$ cat src/rtl/uart_tx_fifo_if.sv
// uart_tx_fifo_if: byte valid/ready handshake feeding the UART transmitter FIFO.
interface uart_tx_fifo_if;
    logic [7:0] tx_data;
    logic       tx_valid;
    logic       tx_ready;
    modport master (output tx_data, tx_valid, input tx_ready);
    modport slave  (input tx_data, tx_valid, output tx_ready);
endinterface

$ cat src/rtl/uart_tx_fifo.sv
// uart_tx_fifo: FIFO-buffered 8N1 UART transmitter with host clear-to-send gating.
module uart_tx_fifo #(
    parameter int CLK_DIV = 868,
    parameter int DEPTH   = 4
) (
    input  logic                     clk,
    input  logic                     rst_n,
    uart_tx_fifo_if.slave            tx,
    input  logic                     cts_n_i,
    output logic                     txd_o,
    output logic                     busy_o,
    output logic [$clog2(DEPTH):0]   fifo_count_o
);
    localparam int AW = $clog2(DEPTH);
    localparam int CW = $clog2(CLK_DIV);
    localparam logic [CW-1:0] CNT_MAX = CW'(CLK_DIV - 1);
    typedef enum logic [1:0] {IDLE, START, DATA, STOP} state_t;
    state_t        state_q;
    logic [7:0]    mem_q [DEPTH];
    logic [AW-1:0] wr_ptr_q, rd_ptr_q;
    logic [AW:0]   count_q, count_d;
    logic [1:0]    cts_q;
    logic [CW-1:0] cnt_q;
    logic [2:0]    idx_q;
    logic [7:0]    sh_q;
    logic          txd_q, push, pop, bit_end;
    assign tx.tx_ready  = count_q != (AW+1)'(DEPTH);
    assign push         = tx.tx_valid && tx.tx_ready;
    assign bit_end      = cnt_q == CNT_MAX;
    // A frame starts from IDLE or straight out of a finished stop bit, so back-to-back frames have no gap
    assign pop          = (state_q == IDLE || (state_q == STOP && bit_end)) && count_q != '0 && !cts_q[1];
    assign count_d      = count_q + (AW+1)'(push) - (AW+1)'(pop);
    assign txd_o        = txd_q;
    assign busy_o       = state_q != IDLE;
    assign fifo_count_o = count_q;
    always_ff @(posedge clk or negedge rst_n)
        if (!rst_n) begin
            wr_ptr_q <= '0;
            rd_ptr_q <= '0;
            count_q  <= '0;
            cts_q    <= 2'b11;
        end else begin
            wr_ptr_q <= wr_ptr_q + AW'(push);
            rd_ptr_q <= rd_ptr_q + AW'(pop);
            count_q  <= count_d;
            cts_q    <= {cts_q[0], cts_n_i};
        end
    always_ff @(posedge clk)
        if (push) mem_q[wr_ptr_q] <= tx.tx_data;
    always_ff @(posedge clk or negedge rst_n)
        if (!rst_n) begin
            state_q <= IDLE;
            cnt_q   <= '0;
            idx_q   <= '0;
            sh_q    <= '0;
            txd_q   <= 1'b1;
        end else if (pop) begin
            state_q <= START;
            cnt_q   <= '0;
            idx_q   <= '0;
            sh_q    <= mem_q[rd_ptr_q];
            txd_q   <= 1'b0;
        end else if (state_q != IDLE) begin
            cnt_q <= bit_end ? '0 : cnt_q + CW'(1);
            if (bit_end)
                case (state_q)
                    START: begin
                        state_q <= DATA;
                        txd_q   <= sh_q[0];
                        sh_q    <= sh_q >> 1;
                    end
                    DATA: if (idx_q == 3'd7) begin
                        state_q <= STOP;
                        txd_q   <= 1'b1;
                    end else begin
                        idx_q <= idx_q + 3'd1;
                        txd_q <= sh_q[0];
                        sh_q  <= sh_q >> 1;
                    end
                    default: state_q <= IDLE;
                endcase
        end
endmodule

$ cat src/flat_wrapper.sv
// flat-port wrapper written by rule: the top's interface ports become plain ports
module uart_tx_fifo_flat 
#(
    parameter int CLK_DIV = 868,
    parameter int DEPTH   = 4
)
  (clk, rst_n, cts_n_i, txd_o, busy_o, fifo_count_o, tx_tx_data, tx_tx_valid, tx_tx_ready);
  uart_tx_fifo_if tx_i ();
  input  logic clk;
  input  logic rst_n;
  input  logic cts_n_i;
  output logic txd_o;
  output logic busy_o;
  output logic [$clog2(DEPTH):0] fifo_count_o;
  input wire logic [$bits(tx_i.tx_data)-1:0] tx_tx_data;
  input wire logic [$bits(tx_i.tx_valid)-1:0] tx_tx_valid;
  output wire logic [$bits(tx_i.tx_ready)-1:0] tx_tx_ready;
  assign tx_i.tx_data = tx_tx_data;
  assign tx_i.tx_valid = tx_tx_valid;
  assign tx_tx_ready = tx_i.tx_ready;
  uart_tx_fifo #(.CLK_DIV(CLK_DIV), .DEPTH(DEPTH)) u_core (.clk(clk), .rst_n(rst_n), .tx(tx_i), .cts_n_i(cts_n_i), .txd_o(txd_o), .busy_o(busy_o), .fifo_count_o(fifo_count_o));
endmodule
$ cat config.mk
export PLATFORM = ihp-sg13g2
export DESIGN_NAME = uart_tx_fifo_flat
export DESIGN_NICKNAME = d
export VERILOG_FILES = /design/src/rtl/uart_tx_fifo_if.sv /design/src/rtl/uart_tx_fifo.sv /design/src/flat_wrapper.sv
export SDC_FILE = /design/constraint.sdc
export NUM_CORES = 1
export LEC_CHECK = 0
export BUFFER_PORTS_ARGS = -buffer_cell sg13g2_buf_4
export CAP_MARGIN = 20
export CORE_MARGIN = 20
export CORE_UTILIZATION = 55
export DETAILED_ROUTE_END_ITERATION = 10
export PLACE_DENSITY = 0.76
export SKIP_LAST_GASP = 1
export SYNTH_ARGS = -nofsm -noshare
export SYNTH_HDL_FRONTEND = slang
export SYNTH_SLANG_ARGS = --single-unit
$ cat constraint.sdc
create_clock -name clk -period 3.3 [get_ports clk]
set_input_delay 0 -clock clk [delete_from_list [all_inputs] [get_ports clk]]
set_output_delay 0 -clock clk [all_outputs]
set_load 0.1 [all_outputs]
==> reports/metrics.csv, run 1 <==
metric;value;unit
synth-seq-area-share;56.9;%
ioPinCount;18;
min_path_cells;3;
cp.required;3510;ps
cts_tree;done;
clk_latency;330;ps
post-route-period-util;44.9;%
cp_max_fo;8;
routedWlPerCell;24.6;um
metal2Wirelength;4760;um
crit_type;reg2reg;
nets;340;
core_area;9480;um2
cts-buffers-inserted;17;
drtPass1Iterations;4;
metal3_length;3540;um
slew_violations;0;
taps;0;
gr-max-usage-layer;Metal2;
yosys.cell_types.count;35;
power.density;453;nW/um2
setup_viol;0;
synthCells;248;
grt_pass1_vias;2122;
die_area;19800;um2
r2r_setup_slack;1820;ps
antenna_cells;0;
ys.flop_type;dfrbpq_1;
syn_avg_cell_area;22.5;um2
finalHoldViolCount;0;
ir_drop;4690;uV
r2r_end;u_core.sh_q[3];
cts-root-buf;buf_4;
dpl.hpwl;6060;um
crit_family;simple AND/OR/NAND/NOR gates;
cp_common_cell;mux2_1;
worst_setup_path_start_kind;register;
violations;fanout limit;
relSlewSlack;78.0;%
metal3_usage;9.50;%
metal4RoutedLength;71;um
finalPower;3.04;mW
fmax;675;MHz
die_w;141;um
worstReg2RegStart;u_core.cnt_q[0];
ant_nets;0;
num_rows;25;
hold_class;in2reg;
cp_data_arrival_time;1690;ps
routed_wl;8370;um
drt-vias-per-instance;5.89;
fin_skew;6.11;ps
p_leak;226;nW
grt_overflow;0;
grt_pass1_wl;13400;um
holdPathEnd;u_core.cts_q[0];
r2r_cells;7;
gp_congestion;0.472;
cp_num_buf_inv;1;
path_cells;nand3b_1 -> nor3_1 -> a21o_1 -> and2_2 -> buf_1 -> mux2_1 -> mux2_1;
netlist_area;5590;um2
drive_above_1_share;11.7;%
ys_seq_elements;65;
cpPeakStageDelay;230;ps
initial_core_util;59.0;%
portBuffers;17;
drt_iter0_markers;96;
h-tree-depth;4;
status;complete, but fails checks;
path_clk_slew;30;ps
hp-start;cts_n_i;
drc;0;
grt_usage;6.15;%
postLayoutCoreUtil;70.7;%
dr_total_vias;2009;
layout-area-overhead-vs-synth;19.8;%
die_y;141;um
cts.sinks;65;
grtUsagemetal4;0.0712;%
holdWs;166;ps
slowest_stage;dfrbpq_1;
yosys_warnings;1;
final_cells;341;
clk_path_buf_depth;2;
endpoint_kind;register;
fillCellCount;390;
drv_cap;0;
finalSetupTns;0;ps
fin_crit;1480;ps
drv_fanout;1;
dp.cells;298;
antenna_found_initial;0;
tightest_slew;552;ps
grt_use_metal2;15.8;%
grt_max_degree;17;
grt_setup_unrepaired;false;
[cells by family after synthesis]
logic type | share of synthesized area [%]
other cells | 0.130
flops | 56.9
mux | 20.7
compound gates | 6.39
buf+inv | 2.82
xor+xnor | 2.60
simple gates | 10.4
[worst register-to-register path: stages, from the launching register on]
cell      delay, ps
dfrbpq_1        230
nand3b_1        180
nor3_1          120
a21o_1          160
and2_2          150
buf_1           210
mux2_1          210
mux2_1          110
[repair_timing]
item,in CTS,in global routing
setup buffers,0,0
hold endpoints to repair,40,0
gates resized for setup,0,0
hold buffers,11,0
[Yosys cell counts (2+ instances only)]
master / instances / area share (%)
dfrbpq_1: 65 / 57
mux2_1: 47 / 15
o21ai_1: 16 / 2.6
nand2_1: 12 / 1.6
inv_1: 10 / 0.97
nand3_1: 10 / 1.6
a21o_1: 8 / 1.8
mux4_1: 8 / 5.5
nor2_1: 8 / 1.0
a21oi_1: 7 / 1.1
xnor2_1: 7 / 1.8
nor3_1: 6 / 0.97
and2_1: 4 / 0.65
buf_2: 4 / 0.65
a22oi_1: 3 / 0.58
and4_1: 3 / 0.78
buf_1: 3 / 0.39
nand2b_1: 3 / 0.49
or2_1: 3 / 0.49
xor2_1: 3 / 0.78
nand3b_1: 2 / 0.45
nor2_2: 2 / 0.39
nor4_1: 2 / 0.39
[state kept, by name, summed over array words and instances (netlist names)]
signal,count
u_core.wr_ptr_q,2
u_core.rd_ptr_q,2
u_core.mem_q,32
u_core.sh_q,8
u_core.idx_q,3
u_core.txd_o,1
u_core.state_q,2
u_core.cts_q,2
u_core.fifo_count_o,3
u_core.cnt_q,10
[report_power, final]
part	switching (mW)	internal [mW]
clock	0.227	0.378
combinational	0.343	0.424
sequential	0.157	1.51
total	0.726	2.31
[cells in the final DEF, fill, tap and decap left out, drive strengths merged, types with 5 or more instances in the layout]
master       synthesis  final
a21o                 8      8
a21oi                7      7
and2                 5      5
buf                  9     45
dfrbpq              65     65
dlygate4sd3          0     11
inv                 11     26
mux2                47     47
mux4                 8      8
nand2               12     12
nand3               10     10
nor2                10     10
nor3                 7      7
o21ai               16     16
tiehi                1     32
xnor2                7      7
[how the worst max path moves through the flow]
| stage | from | to | slack [ps] | depth (start not counted) |
|---|---|---|---|---|
| floorplan | u_core.fifo_count_o[2] | u_core.mem_q[1][0] | 1140 | 7 |
| global placement | u_core.cnt_q[0] | u_core.sh_q[1] | 1850 | 7 |
| detailed placement | u_core.cnt_q[0] | u_core.sh_q[6] | 1820 | 7 |
| CTS | u_core.cnt_q[0] | u_core.sh_q[1] | 1820 | 7 |
| global route | u_core.cnt_q[0] | u_core.sh_q[4] | 1720 | 7 |
| finish | u_core.cnt_q[0] | u_core.sh_q[3] | 1820 | 7 |
[cell type report]
cell class | count | area (um2) | share of cell area (%)
Tie cell | 32 | 232 | 3.47
Inverter | 11 | 61.7 | 0.921
Timing Repair Buffer | 39 | 506 | 7.55
Clock buffer | 17 | 392 | 5.85
Clock inverter | 15 | 81.6 | 1.22
Sequential cell | 65 | 3180 | 47.5
Multi-Input combinational cell | 162 | 2240 | 33.5
[per-stage QoR]
step	area (um2)	worst slack, ps
2_1_floorplan	5820	1140
3_3_place_gp	6050	1850
3_5_place_dp	6050	1820
4_1_cts	6700	1820
5_1_grt	6700	1720
6_report	6700	1820
[routing by layer]
metal / vias to the layer above / share of wire, %
Metal5: - / 0
Metal4: 0 / 0.85
Metal3: 13 / 42
Metal2: 905 / 57
Metal1: 1091 / -
Note: power is estimated with default switching activity, not from simulation.
==> run 2, diff against run 1 <==
--- a/config.mk
+++ b/config.mk
@@ -5,6 +5,7 @@
 export SDC_FILE = /design/constraint.sdc
 export NUM_CORES = 1
 export LEC_CHECK = 0
+export ABC_AREA = 1
 export BUFFER_PORTS_ARGS = -buffer_cell sg13g2_buf_4
 export CAP_MARGIN = 20
 export CORE_MARGIN = 20
==> constraint.sdc (replaced) <==
create_clock -name clk -period 1.54 [get_ports clk]
set_input_delay 0 -clock clk [delete_from_list [all_inputs] [get_ports clk]]
set_output_delay 0 -clock clk [all_outputs]
set_load 0.1 [all_outputs]
==> run 2 against run 1 <==
Against the previous run: the run still ends with fanout limit unresolved; synthesized area increased by 1.3%; maximum frequency is 7.4% higher; setup slack lost 1700 ps; combinational power rose by 120%; critical path type unchanged; largest power group unchanged.
==> reports/metrics.csv, run 2 <==
metric;value;unit
status;complete, but fails checks;
violations;fanout limit;
cts-root-buf;buf_4;
portBuffers;17;
setup_viol;0;
synth_comb_area_leader;simple AND/OR/NAND/NOR gates;
netlist_area;5660;um2
finalPower;6.48;mW
yosys.area.top_type_share;56.2;%
drv_cap;0;
fmax;725;MHz
taps;0;
grt_setup_unrepaired;false;
die_area;20000;um2
ioPinCount;18;
r2r_cells;10;
dr_total_vias;2497;
dp.cells;418;
routedWlPerCell;19.1;um
reg_top3;u_core.mem_q (32), u_core.cnt_q (10), u_core.sh_q (8);
cp.required;1730;ps
worst_setup_path_start_kind;register;
relSlewSlack;85.9;%
ys_seq_elements;65;
synth_compound_area_share;14.8;%
path_clk_slew;30;ps
cp_max_fo;7;
synth-simple-area-share;19.0;%
r2r_setup_slack;160;ps
antenna_found_initial;0;
yosys.cell_types.count;26;
largest_reg_flops;32;
synth.most_common_cell;nand2_1;
hold_class;in2reg;
ir_drop;7430;uV
ys.flop_type;dfrbpq_1;
fin_skew;3.48;ps
dpl.hpwl;6620;um
cts-buffers-inserted;17;
grt_pass1_vias;2599;
clk_latency;330;ps
synth_common_cells;nand2_1, dfrbpq_1, o21ai_1;
clk_path_buf_depth;2;
min_path_cells;3;
worstReg2RegStart;u_core.cnt_q[2];
drive_above_1_share;12.8;%
drt_iter0_markers;117;
drt-vias-per-instance;5.42;
grt_usage;6.47;%
synthCells;361;
post-route-period-util;89.6;%
drtPass1Iterations;4;
holdPathEnd;u_core.cts_q[0];
yosys.area.top_type;dfrbpq_1;
grt_max_degree;17;
finalHoldViolCount;0;
regMostFlops;u_core.mem_q;
num_rows;26;
endpoint_kind;register;
r2r_end;u_core.sh_q[1];
slew_violations;0;
grt_pass1_wl;14600;um
antenna_cells;0;
gp_congestion;0.472;
core_area;9950;um2
synth_top_cells_by_area;dfrbpq_1, nand2_1, o21ai_1, a21oi_1, inv_1;
synth-seq-area-share;56.2;%
cts_tree;done;
final_cells;461;
die_w;141;um
initial_core_util;56.9;%
final_common_cell;nand2_1;
p_leak;234;nW
drv_fanout;1;
fin_crit;1380;ps
post_cts_resized;0;
syn_avg_cell_area;15.7;um2
power.density;947;nW/um2
cts.sinks;65;
hp-start;cts_n_i;
drc;0;
nets;460;
grt_overflow;0;
ant_nets;0;
die_y;141;um
synthXorXnorAreaFrac;2.82;%
synth_mux_area_share;0;%
final_cell_mix;nand2_1, dfrbpq_1, inv_1, o21ai_1, a21oi_1;
fillCellCount;494;
layout-area-overhead-vs-synth;20.8;%
cp_data_arrival_time;1570;ps
crit_type;reg2reg;
tightest_slew;353;ps
routed_wl;8810;um
h-tree-depth;4;
yosys_warnings;1;
[run 2: cells by family after synthesis]
group | count (synthesis)
simple gates | 134
compound gates | 90
flops | 65
buf+inv | 60
xor+xnor | 11
other cells | 1
[run 2: metrics by stage]
step | TNS (ps) | cell area (um2) | setup WS [ps] | utilization, % | hold WS [ps]
CTS | 0 | 6840 | 173 | 68.7 | 150
finish | 0 | 6840 | 161 | 68.7 | 157
floorplan | -9160 | 5960 | -295 | - | 50.8
detailed placement | 0 | 6190 | 202 | 62.2 | 124
global route | 0 | 6840 | 52.3 | 68.7 | 146
global placement | 0 | 6190 | 265 | 62.2 | 122
[run 2: layout make-up]
| type | instances | area [um2] | share of cell area [%] |
|---|---|---|---|
| inverters | 44 | 243 | 3.55 |
| clock inverters | 15 | 81.6 | 1.19 |
| multi-input cells | 235 | 2070 | 30.3 |
| flip-flops and latches | 65 | 3190 | 46.6 |
| tie cells | 32 | 232 | 3.39 |
| clock buffers | 17 | 392 | 5.73 |
| repair buffers | 53 | 630 | 9.20 |
[run 2: worst max-delay path, stage by stage (launching register included)]
cell	delay [ps]
dfrbpq_1	210
nor2_2	70
nand2_1	90
nor2b_2	70
nand2_2	70
nand2_2	60
nand2_2	110
a22oi_1	250
buf_2	190
nand2_1	70
o21ai_1	50
[run 2: how the worst max path moves through the flow]
stage                                start                 end  slack [ps]  depth (start not counted)
finish                     u_core.cnt_q[2]      u_core.sh_q[1]         160                         10
floorplan           u_core.fifo_count_o[2]  u_core.mem_q[1][7]        -290                          8
global placement           u_core.cnt_q[2]      u_core.sh_q[5]         270                         10
global route               u_core.cnt_q[2]      u_core.sh_q[1]          50                         12
CTS                        u_core.cnt_q[2]      u_core.sh_q[1]         170                         11
detailed placement         u_core.cnt_q[2]      u_core.sh_q[6]         200                         10
[run 2: repair_timing]
action | CTS | global route
setup buffers | 0 | 0
endpoints found under the hold margin | 39 | 0
hold buffers | 11 | 0
[run 2: layer usage]
metal / wire length, um / track usage, %
Metal2: 4990 / 16.9
Metal3: 3670 / 9.86
Metal4: 149 / 0
Metal5: 0 / 0
[run 2: where the power goes]
part | internal (mW) | switching [mW] | total (mW)
Clock | 0.811 | 0.495 | 1.31
Combinational | 0.606 | 1.09 | 1.70
Sequential | 3.22 | 0.259 | 3.48
==> run 3, diff against run 2 <==
--- a/config.mk
+++ b/config.mk
@@ -11,6 +11,8 @@
 export CORE_MARGIN = 20
 export CORE_UTILIZATION = 55
 export DETAILED_ROUTE_END_ITERATION = 10
+export GPL_TIMING_DRIVEN = 0
+export HOLD_SLACK_MARGIN = 0.1
 export PLACE_DENSITY = 0.76
 export SKIP_LAST_GASP = 1
 export SYNTH_ARGS = -nofsm -noshare
==> run 3 against run 2 <==
Against the previous run: the run still ends with fanout limit unresolved; utilization up 1.5 points; critical path type unchanged; via count up 5.8%; sequential power about the same; largest cell class unchanged; critical endpoint unchanged; register-to-register slack worse by 30 ps.
==> reports/metrics.csv, run 3 (synthesis results as in run 2) <==
metric;value;unit
worstReg2RegStart;u_core.rd_ptr_q[0];
drc;0;
reg_top3;u_core.mem_q (32), u_core.cnt_q (10), u_core.sh_q (8);
crit_start;u_core.rd_ptr_q[0];
dpl.hpwl;7370;um
intPower;4.71;mW
fin_crit;1410;ps
initial_core_util;56.9;%
min_path_cells;3;
antenna_cells;0;
grt_pass1_vias;2645;
final_cell_mix;nand2_1, dfrbpq_1, inv_1, o21ai_1, a21oi_1;
cp_common_cell;buf_2;
drt_iter0_markers;125;
ioPinCount;18;
ant_nets;0;
ir_drop;7530;uV
hp-start;cts_n_i;
dr_total_vias;2643;
switchingPower;1.90;mW
core_area;9950;um2
cp_data_arrival_time;1620;ps
cts_tree;done;
layout-area-overhead-vs-synth;23.4;%
largest_reg_flops;32;
routed_wl;9950;um
drt-vias-per-instance;5.64;
cts-buffers-inserted;17;
seq_power_share;52.4;%
gp_congestion;0.472;
grt_setup_unrepaired;false;
cp_max_fo;8;
grt_pass1_wl;16300;um
portBuffers;17;
nets;468;
grt_overflow;0;
tightest_slew;245;ps
regMostFlops;u_core.mem_q;
place_ws;82.8;ps
p_leak;232;nW
post-route-period-util;91.8;%
die_area;20000;um2
postLayoutCoreUtil;70.2;%
cp_num_buf_inv;5;
setup_viol;0;
final_cells;469;
crit_type;reg2reg;
die_y;141;um
metal4RoutedLength;325;um
grt_max_degree;17;
crit_family;buffers and inverters;
r2r_cells;11;
fin_ws;127;ps
worst_setup_path_start_kind;register;
cts-root-buf;buf_4;
dp.cells;426;
slowest_stage;buf_1;
finalHoldViolCount;0;
drv_cap;0;
drv_fanout;1;
num_rows;26;
cts.sinks;65;
path_clk_slew;30;ps
hold_class;in2reg;
final_common_cell;nand2_1;
relSlewSlack;90.2;%
taps;0;
switching_share;28.7;%
cpPeakStageDelay;200;ps
antenna_found_initial;0;
die_w;141;um
status;complete, but fails checks;
holdPathEnd;u_core.cts_q[0];
metal2Wirelength;5610;um
routedWlPerCell;21.2;um
r2r_setup_slack;130;ps
h-tree-depth;4;
pwr-share-clk;19.7;%
violations;fanout limit;
drtPass1Iterations;4;
slew_violations;0;
metal3_length;3990;um
drive_above_1_share;14.9;%
grt_usage;7.39;%
endpoint_kind;register;
fin_skew;3.56;ps
combPwrFrac;27.9;%
power.density;947;nW/um2
fmax;708;MHz
post-cts-setup-buffers;0;
path_cells;buf_2 -> inv_1 -> buf_2 -> buf_2 -> buf_1 -> nand2_1 -> a22oi_1 -> nor2_1 -> a21oi_1 -> nand2_1 -> o21ai_1;
r2r_end;u_core.sh_q[1];
clk_latency;330;ps
clk_path_buf_depth;2;
cp.required;1740;ps
==> run 3: cell count changes in the layout (fill, tap and decap cells not counted) <==
cell | previous run | this run
buf_2 | 4 | 11
buf_8 | 16 | 21
buf_1 | 19 | 16
buf_4 | 20 | 19
==> run 3: worst max-delay path by stage <==
stage,to,cells past startpoint,slack (ps)
floorplan,u_core.mem_q[1][7],8,-290
global placement,u_core.sh_q[4],8,310
detailed placement,u_core.sh_q[4],11,80
CTS,u_core.sh_q[1],11,60
global route,u_core.sh_q[0],11,0.9
finish,u_core.sh_q[1],11,130
==> run 3: per-stage QoR <==
step           hold WS (ps)  power [mW]  cell area (um2)  TNS [ps]
3_5_place_dp            129        5.30             6330         0
3_3_place_gp            122        5.17             6210         0
4_1_cts                 162        6.64             6980         0
2_1_floorplan          50.8        4.75             5960     -9160
6_report                173        6.61             6990         0
5_1_grt                 158        6.98             6990         0
==> run 3: power groups by stage <==
stage	clock [mW]	sequential, mW	combinational (mW)
floorplan	0	3.55	1.20
global placement	0	3.47	1.71
detailed placement	0	3.49	1.81
CTS	1.33	3.47	1.84
global route	1.40	3.51	2.07
finish	1.30	3.47	1.84
==> run 3: final cells by class <==
type / count / area [um2]
buffer: 16 / 221
clock buffer: 17 / 392
clock inverter: 15 / 81.6
fill: 470 / 2970
inverter: 44 / 243
multi-input combinational: 235 / 2070
sequential: 65 / 3190
tie: 32 / 232
timing repair buffer: 45 / 553
==> run 3: timing repair <==
item / 4_1_cts / 5_1_grt
setup endpoints to repair: 0 / 7
hold buffers: 11 / 0
hold endpoints to repair: 39 / 0
gates resized for setup: 0 / 2
==> run 3: tightest hold or removal path: cells and delay by family <==
kind                   cells  cell delay, ps
buffers and inverters      3             470
==> run 3: routing by layer <==
layer | vias up | part of all wire (%) | GRT usage, %
Metal1 | 1393 | - | -
Metal5 | - | 0.23 | 0
Metal3 | 65 | 40 | 11.0
Metal4 | 2 | 3.3 | 0
Metal2 | 1183 | 56 | 19.7
